`src/rtl/gcd_controller.sv`:
```
// ---------------------------------------------------------------------------
// gcd_controller
//   Control FSM for a subtract-based GCD datapath (IDLE -> LOAD -> COMPUTE ->
//   DONE). The datapath holds X, Y and a result register and reports two
//   comparator flags. This block drives that datapath's mux selects and load
//   enables.
//
//   Optional feature: define GCD_CTRL_TIMEOUT_EN to add an iteration counter
//   and a timeout output. With the feature enabled, an operation that runs
//   MAX_ITER subtraction cycles without the operands becoming equal is
//   forced to DONE. The default build omits both the counter and the port.
//
// Parameters
//   MAX_ITER  - subtraction-cycle limit per operation (timeout build only)
//
// Ports
//   clk       in   clock, rising edge
//   rst       in   asynchronous active-high reset
//   go        in   start request, sampled only in IDLE
//   x_lt_y    in   datapath flag: X < Y
//   x_ne_y    in   datapath flag: X != Y
//   x_sel     out  X mux select (0 = operand, 1 = X-Y)
//   x_en      out  X register load enable
//   y_sel     out  Y mux select (0 = operand, 1 = Y-X)
//   y_en      out  Y register load enable
//   output_en out  result register load enable
//   busy      out  high whenever the FSM is not in IDLE
//   done      out  one-cycle pulse; the result register is valid
//   timeout   out  high with done when MAX_ITER ran out (timeout build only)
// ---------------------------------------------------------------------------
module gcd_controller #(
    parameter int unsigned MAX_ITER = 65535
) (
    input  logic clk,
    input  logic rst,
    input  logic go,
    input  logic x_lt_y,
    input  logic x_ne_y,
    output logic x_sel,
    output logic x_en,
    output logic y_sel,
    output logic y_en,
    output logic output_en,
    output logic busy,
    output logic done
`ifdef GCD_CTRL_TIMEOUT_EN
    ,
    output logic timeout
`endif
);

    typedef enum logic [1:0] {
        IDLE    = 2'd0,
        LOAD    = 2'd1,
        COMPUTE = 2'd2,
        DONE    = 2'd3
    } state_t;

    state_t state;

    // High in a COMPUTE cycle in which the iteration budget is exhausted.
    logic iter_limit;

    if (MAX_ITER < 1) begin : g_bad_max_iter
        $error("gcd_controller: MAX_ITER must be at least 1");
    end

`ifdef GCD_CTRL_TIMEOUT_EN
    localparam int unsigned CNT_W = (MAX_ITER < 2) ? 1 : $clog2(MAX_ITER + 1);
    localparam logic [CNT_W-1:0] ITER_LIMIT = CNT_W'(MAX_ITER);

    logic [CNT_W-1:0] iter_cnt;

    assign iter_limit = (state == COMPUTE) && (iter_cnt == ITER_LIMIT);

    // Counts only the cycles that actually load a difference.
    always_ff @(posedge clk or posedge rst) begin
        if (rst) begin
            iter_cnt <= '0;
        end else if (state == LOAD) begin
            iter_cnt <= '0;
        end else if (state == COMPUTE && x_ne_y && !iter_limit) begin
            iter_cnt <= iter_cnt + CNT_W'(1);
        end
    end
`else
    assign iter_limit = 1'b0;
`endif

    // State register plus the state-derived status outputs. busy/done/timeout
    // are registered alongside the transition so they are clean flop outputs
    // that track the state exactly.
    always_ff @(posedge clk or posedge rst) begin
        if (rst) begin
            state   <= IDLE;
            busy    <= 1'b0;
            done    <= 1'b0;
`ifdef GCD_CTRL_TIMEOUT_EN
            timeout <= 1'b0;
`endif
        end else begin
            case (state)
                IDLE: begin
                    if (go) begin
                        state <= LOAD;
                        busy  <= 1'b1;
                    end
                end
                LOAD: begin
                    state <= COMPUTE;
                end
                COMPUTE: begin
                    if (!x_ne_y) begin
                        state <= DONE;
                        done  <= 1'b1;
                    end else if (iter_limit) begin
                        state   <= DONE;
                        done    <= 1'b1;
`ifdef GCD_CTRL_TIMEOUT_EN
                        timeout <= 1'b1;
`endif
                    end
                end
                DONE: begin
                    state   <= IDLE;
                    busy    <= 1'b0;
                    done    <= 1'b0;
`ifdef GCD_CTRL_TIMEOUT_EN
                    timeout <= 1'b0;
`endif
                end
                default: begin
                    state <= IDLE;
                    busy  <= 1'b0;
                    done  <= 1'b0;
                end
            endcase
        end
    end

    // Datapath controls decode from state and flags in the same cycle, so a
    // subtraction result is loaded on the edge right after the flags settle.
    always_comb begin
        x_sel     = 1'b0;
        x_en      = 1'b0;
        y_sel     = 1'b0;
        y_en      = 1'b0;
        output_en = 1'b0;
        case (state)
            LOAD: begin
                x_en = 1'b1;
                y_en = 1'b1;
            end
            COMPUTE: begin
                if (!x_ne_y) begin
                    output_en = 1'b1;
                end else if (!iter_limit) begin
                    if (x_lt_y) begin
                        y_en  = 1'b1;
                        y_sel = 1'b1;
                    end else begin
                        x_en  = 1'b1;
                        x_sel = 1'b1;
                    end
                end
            end
            default: begin
            end
        endcase
    end

endmodule

```
`config.mk`:
```
export PLATFORM = asap7
export DESIGN_NAME = gcd_controller
export DESIGN_NICKNAME = d
export VERILOG_FILES = /design/src/rtl/gcd_controller.sv
export SDC_FILE = /design/constraint.sdc
export NUM_CORES = 1
export LEC_CHECK = 0
export BUFFER_PORTS_ARGS = -buffer_cell BUFx3_ASAP7_75t_R
export CORE_AREA = 1 1 5.1 5.3
export CORNER = BC
export CTS_CLUSTER_SIZE = 14
export DETAILED_ROUTE_END_ITERATION = 10
export DIE_AREA = 0 0 6.1 6.3
export PLACE_DENSITY_LB_ADDON = 0.05
export SETUP_SLACK_MARGIN = 10.0
export SLEW_MARGIN = 25
export SYNTH_ARGS = -nofsm -noshare
export SYNTH_HDL_FRONTEND = slang
export SYNTH_SLANG_ARGS = --single-unit
```
`constraint.sdc`:
```
# times in ps, capacitances in fF
create_clock -name clk -period 121 [get_ports clk]
set_input_delay 12.1 -clock clk [delete_from_list [all_inputs] [get_ports clk]]
set_output_delay 12.1 -clock clk [all_outputs]
set_load 5 [all_outputs]
```
==> impl_metrics.ini, run 1 <==
[cts]
clk_latency_ps = 25
cts_buffers = 3
clk_pin_slew_ps = 7
root_buffer = BUFx2
cts_max_path_buffers = 2
cts_tree = done
clkSinkCount = 4
cts-htree-levels = 1

[synthesis]
synth.most_common_cell = INVx1
synth_comb_area_leader = compound AO/OA/AOI/OAI gates
syn_inst = 26
synth-compound-area-share = 0.1899
synth_top_cell_area_share = 0.4388
synth_flop_cell = DFFASRHQNx1
synth-adder-area-share = 0
synth-seq-cells = 4
synth_area_um2 = 3.455
synth_simple_gate_area_frac = 0.1435
synth_common_cells = INVx1, DFFASRHQNx1, AND4x2, AO21x1, AO21x2
async_flop_share = 1.000
synthDistinctLibCells = 15
synth.area.top_cells = DFFASRHQNx1, INVx1, AND4x2, AO21x2, AO21x1
yosys_warnings = 1
synth_xor_area_frac = 0.04641
synth_top_cell_by_area = DFFASRHQNx1
synth.avg_cell_area_um2 = 0.1329
ys_seq_area_frac = 0.4388

[finish]
fin_nets = 54
nFillCells = 92
syn2layout_area_growth_pct = 78.08
final_area_um2 = 6.153
instances_no_fill = 77
drive_above_1_share = 0.5957
num_antenna_cells = 0

[sta]
grt_setup_unrepaired = yes
setup_viol = 6
layout_setup_ws_ps = -28.11
timing.fmax_ghz = 6.707
fin_crit_sh = 1.232
hold_slack_ps = 1.246
worst_pin_slew_ps = 32.16
min_period_ps = 149.1
finalMaxSlewViolations = 0
fin_worst_skew_ps = 0.7785
max_slew_margin = 0.8995
finalHoldViolCount = 0

[worst_setup_path]
slowest_stage = DFFASRHQNx1
startpoint_type = flop
worstPathCellList = INVx4 -> AND4x2 -> AO21x2 -> BUFx6f
critPathTopFamily = flip-flops
cp.arrival_ps = 137
critPathBufInv = 2
max_stage_delay_ps = 49
cp.required_ps = 109
path_max_fanout = 3
end_kind = primary output
worst-setup-path-type = flop to primary output

[power_and_ir_drop]
power.density_nw_per_um2 = 77510
peakVddDrop_mv = 9.821
leakage_nw = 3.231
fin_total_pwr_mw = 0.4769

[floorplanning]
fp.dieH_um = 6.300
core_area_um2 = 16.40
die_x_um = 6.100
num_rows = 15
ios = 12
dieArea_um2 = 38.43
initial_core_util = 0.2106

[flow_run]
cap_violations = 0

[route]
wl_m2_um = 21
drt_first_pass_iters = 1
drt_iter0_drc = 0
dr_wl_m4_um = 8
via_per_inst = 3.987
ant_nets = 0
vias = 307
m3_wirelength_um = 31
wl_per_cell_um = 0.8831
routed_wl_um = 68
drc = 0

[grt]
grt_pass1_wl_um = 112
grt_usage = 0.02504
grt_pass1_vias = 286
grt_max_degree = 8
overflow = 0

[placed_design]
placed_area_um2 = 5.365
numPortBuffers = 11
globalplace.congestion = 0.4739
place_hpwl_um = 59.70
dp.cells = 70

[status]
status = finished, violations left
violations = setup timing

[worst_hold_path]
hold_class = input port to async pin
stage by stage:
stage               setup TNS [ps]  setup WS (ps)  utilization
CTS                         -120.8         -29.07       0.3573
global placement            -9.238         -3.498       0.3271
finish                      -124.1         -28.11       0.3751
global route                -148.6         -31.94       0.3751
detailed placement          -8.957         -3.505       0.3271
floorplan                   -16.18         -8.089            -
cell type report:
cell class	count	area, um2	area share
timing repair buffer	17	1.706	0.2773
sequential	4	1.516	0.2464
multi-input combinational	12	1.312	0.2133
tie	4	0.1750	0.02844
inverter	7	0.3499	0.05687
clock buffer	3	0.2187	0.03555
tap	30	0.8748	0.1422
cells in the final DEF, fill, tap and decap left out, types with 2 or more instances in the layout:
cell	n
AND4x2	2
AO21x1	2
AO21x2	2
BUFx2	4
BUFx3	12
BUFx6f	4
DFFASRHQNx1	4
INVx1	6
TIEHIx1	4
repair_timing:
action                                  CTS  global route
hold endpoints to repair                  4             0
pin swaps                                 0             2
cloned                                    0             0
endpoints found under the setup margin    9             9
hold buffers                              1             0
setup buffers                             1             2
gates resized for setup                   4             4
worst reg2reg max path, stage delays in order (launching register included):
cell and delay, ps:
DFFASRHQNx1 49, BUFx3 24, NOR2x1 11, AO21x1 12, AND2x2 14
worst paths after layout:
check | start | end | slack (ps) | cells past startpoint
worst max register to register | state[1] | state[0] | -3 | 4
worst max-delay path | state[1] | x_en | -28 | 4
min in group clk | go | state[0] | 12 | 3
max in group asynchronous | rst | done | 110 | 3
worst min register to register | done | done | 51 | 2
worst min-delay path | rst | state[0] | 1 | 3
registers in the layout, summed over array words and instances, names as in the netlist:
name and count:
busy 1, state 2, done 1
cells by family after synthesis:
group | after synthesis
buf+inv | 9
other cells | 1
xor+xnor | 1
flops | 4
simple gates | 5
compound gates | 6
power by group:
part           internal [mW]  switching (mW)  leakage, nW
logic                  0.172           0.143         2.62
clock network         0.0326          0.0188        0.130
registers             0.0911          0.0198        0.477
total                  0.296           0.181         3.23
routing by layer:
layer  vias up  part of all wire  track usage
M4          12              0.12      0.02982
M5           0              0.10      0.01850
M6           0                 0            0
M3          16              0.46      0.03906
M1         119                 -            -
M7           -                 0            0
M2         160              0.31      0.04021
(Power assumes the default switching activity.)
==> run 2, diff against run 1 <==
--- a/config.mk
+++ b/config.mk
@@ -5,12 +5,14 @@
 export SDC_FILE = /design/constraint.sdc
 export NUM_CORES = 1
 export LEC_CHECK = 0
+export ABC_AREA = 1
 export BUFFER_PORTS_ARGS = -buffer_cell BUFx3_ASAP7_75t_R
 export CORE_AREA = 1 1 5.1 5.3
 export CORNER = BC
 export CTS_CLUSTER_SIZE = 14
 export DETAILED_ROUTE_END_ITERATION = 10
 export DIE_AREA = 0 0 6.1 6.3
+export HOLD_SLACK_MARGIN = 12.0
 export PLACE_DENSITY_LB_ADDON = 0.05
 export SETUP_SLACK_MARGIN = 10.0
 export SLEW_MARGIN = 25
==> impl_metrics.ini, run 2 <==
[sta]
layout_setup_ws_ps = -28.85
hold_slack_ps = 12.17
fin_crit_sh = 1.238
grt_setup_unrepaired = yes
setup_viol = 6
finalHoldViolCount = 0
timing.fmax_ghz = 6.673
finalMaxSlewViolations = 0
worst_pin_slew_ps = 46.82
fin_worst_skew_ps = 1.129
max_slew_margin = 0.8537
min_period_ps = 149.8

[synthesis]
synth-seq-cells = 4
synth_top_cell_by_area = DFFASRHQNx1
synth.avg_cell_area_um2 = 0.1298
async_flop_share = 1.000
ys_seq_area_frac = 0.3768
synthDistinctLibCells = 13
synth_top_cell_area_share = 0.3768
synth.area.top_cells = DFFASRHQNx1, NAND2x1, NAND3x1, NAND2x2, INVx1
synth_flop_cell = DFFASRHQNx1
syn_inst = 31
synth_area_um2 = 4.024
yosys_warnings = 1
synth_common_cells = INVx1, NAND2x1, DFFASRHQNx1

[cts]
clk_latency_ps = 25
clk_pin_slew_ps = 8
cts_max_path_buffers = 2
cts_tree = done
clkSinkCount = 4
cts-htree-levels = 1
root_buffer = BUFx2
cts_buffers = 3

[worst_setup_path]
worstPathCellList = NAND2x2 -> NOR2x1 -> BUFx3
worst-setup-path-type = flop to primary output
r2r_slack_ps = -6
r2r_cells = 5
path_max_fanout = 5
end_kind = primary output
max_stage_delay_ps = 57
slowest_stage = DFFASRHQNx1
rr_startpoint = state[1]
startpoint = state[0]
cp.required_ps = 109
startpoint_type = flop
r2r-end = done
cp.arrival_ps = 138

[grt]
grt_pass1_wl_um = 125
overflow = 0
grt_usage = 0.02772
grt_pass1_vias = 340
grt_max_degree = 6

[route]
via_per_inst = 3.612
wl_per_cell_um = 0.8235
drt_iter0_drc = 3
routed_wl_um = 70
drt_first_pass_iters = 2
vias = 307
ant_nets = 0
drc = 0

[power_and_ir_drop]
fin_total_pwr_mw = 0.4713
peakVddDrop_mv = 11.55
power.density_nw_per_um2 = 69370
leakage_nw = 3.417

[finish]
instances_no_fill = 85
drive_above_1_share = 0.5091
mostFrequentLayoutCells = BUFx3, NAND2x1, BUFx2
regMostFlops = state
reg.largest.list = state x2, busy x1, done x1
layout_commonest_cell = BUFx3
fin_nets = 62
largest_reg_flops = 2
syn2layout_area_growth_pct = 68.84
utilization = 0.4142
num_antenna_cells = 0

[status]
violations = setup timing
status = finished, violations left

[placed_design]
place_hpwl_um = 64.20
dp.cells = 77
numPortBuffers = 11
globalplace.congestion = 0.4576

[floorplanning]
num_rows = 15
die_x_um = 6.100
core_area_um2 = 16.40
initial_core_util = 0.2453
fp.dieH_um = 6.300
dieArea_um2 = 38.43
ios = 12

[worst_hold_path]
hold_class = input port to async pin

[flow_run]
cap_violations = 0
run 2: cell types whose count changed after synthesis, sizes merged, moves of 2 or more:
cell	delta
AO21	-4
NAND2	+8
OAI21	+2
NAND3	+2
AND4	-2
NOR2	+2
run 2: how the worst max path moves through the flow:
stage,to,slack (ps),cells past startpoint
floorplan,x_sel,-3,3
global placement,x_sel,-5,4
detailed placement,x_sel,-5,4
CTS,x_sel,-30,3
global route,y_en,-33,4
finish,x_sel,-29,3
run 2: through the flow:
step / setup TNS [ps] / area (um2) / worst slack [ps]
final: -146.5 / 6.794 / -28.85
after global routing: -171.3 / 6.794 / -33.11
after CTS: -144.4 / 6.619 / -29.52
after detailed placement: -12.90 / 6.124 / -5.111
after global placement: -11.56 / 6.124 / -4.511
after floorplan: -7.795 / 4.170 / -2.581
run 2: critical path: cells and delay by family, from the launching register on:
family	cells	cell delay, ps
buf+inv	1	18
simple gates	2	35
flops	1	57
run 2: metal layers:
metal | up-vias | wire length (um) | GRT usage
M3 | 20 | 34 | 0.05533
M4 | 9 | 7 | 0.02179
M7 | - | 0 | 0
M2 | 144 | 20 | 0.03597
M5 | 0 | 7 | 0.02394
M1 | 134 | - | -
M6 | 0 | 0 | 0
run 2: where the power goes:
| part | switching (mW) | internal [mW] |
|---|---|---|
| Combinational | 0.168 | 0.127 |
| Sequential | 0.0351 | 0.0880 |
| Clock | 0.0207 | 0.0326 |
| Total | 0.223 | 0.248 |
run 2: final cells by class:
| cell class | count | area (um2) |
|---|---|---|
| Clock buffer | 3 | 0.2187 |
| Fill cell | 95 | 9.608 |
| Inverter | 8 | 0.4374 |
| Multi-Input combinational cell | 17 | 1.954 |
| Sequential cell | 4 | 1.516 |
| Tap cell | 30 | 0.8748 |
| Tie cell | 4 | 0.1750 |
| Timing Repair Buffer | 19 | 1.618 |
run 2: logic make-up (layout without fill, tap and decap cells):
family	after synthesis	in the layout	share of synthesized area
buffers and inverters	9	30	0.1413
other	1	4	0.01087
AND/OR/NAND/NOR	13	13	0.3478
flip-flops	4	4	0.3768
AO/OA/AOI/OAI	4	4	0.1232
run 2: repair_timing:
item,in CTS,in global routing
hold endpoints to repair,6,0
pin swaps,5,0
setup endpoints to repair,8,10
hold buffers,3,0
setup buffers,0,3
gates resized for setup,1,0
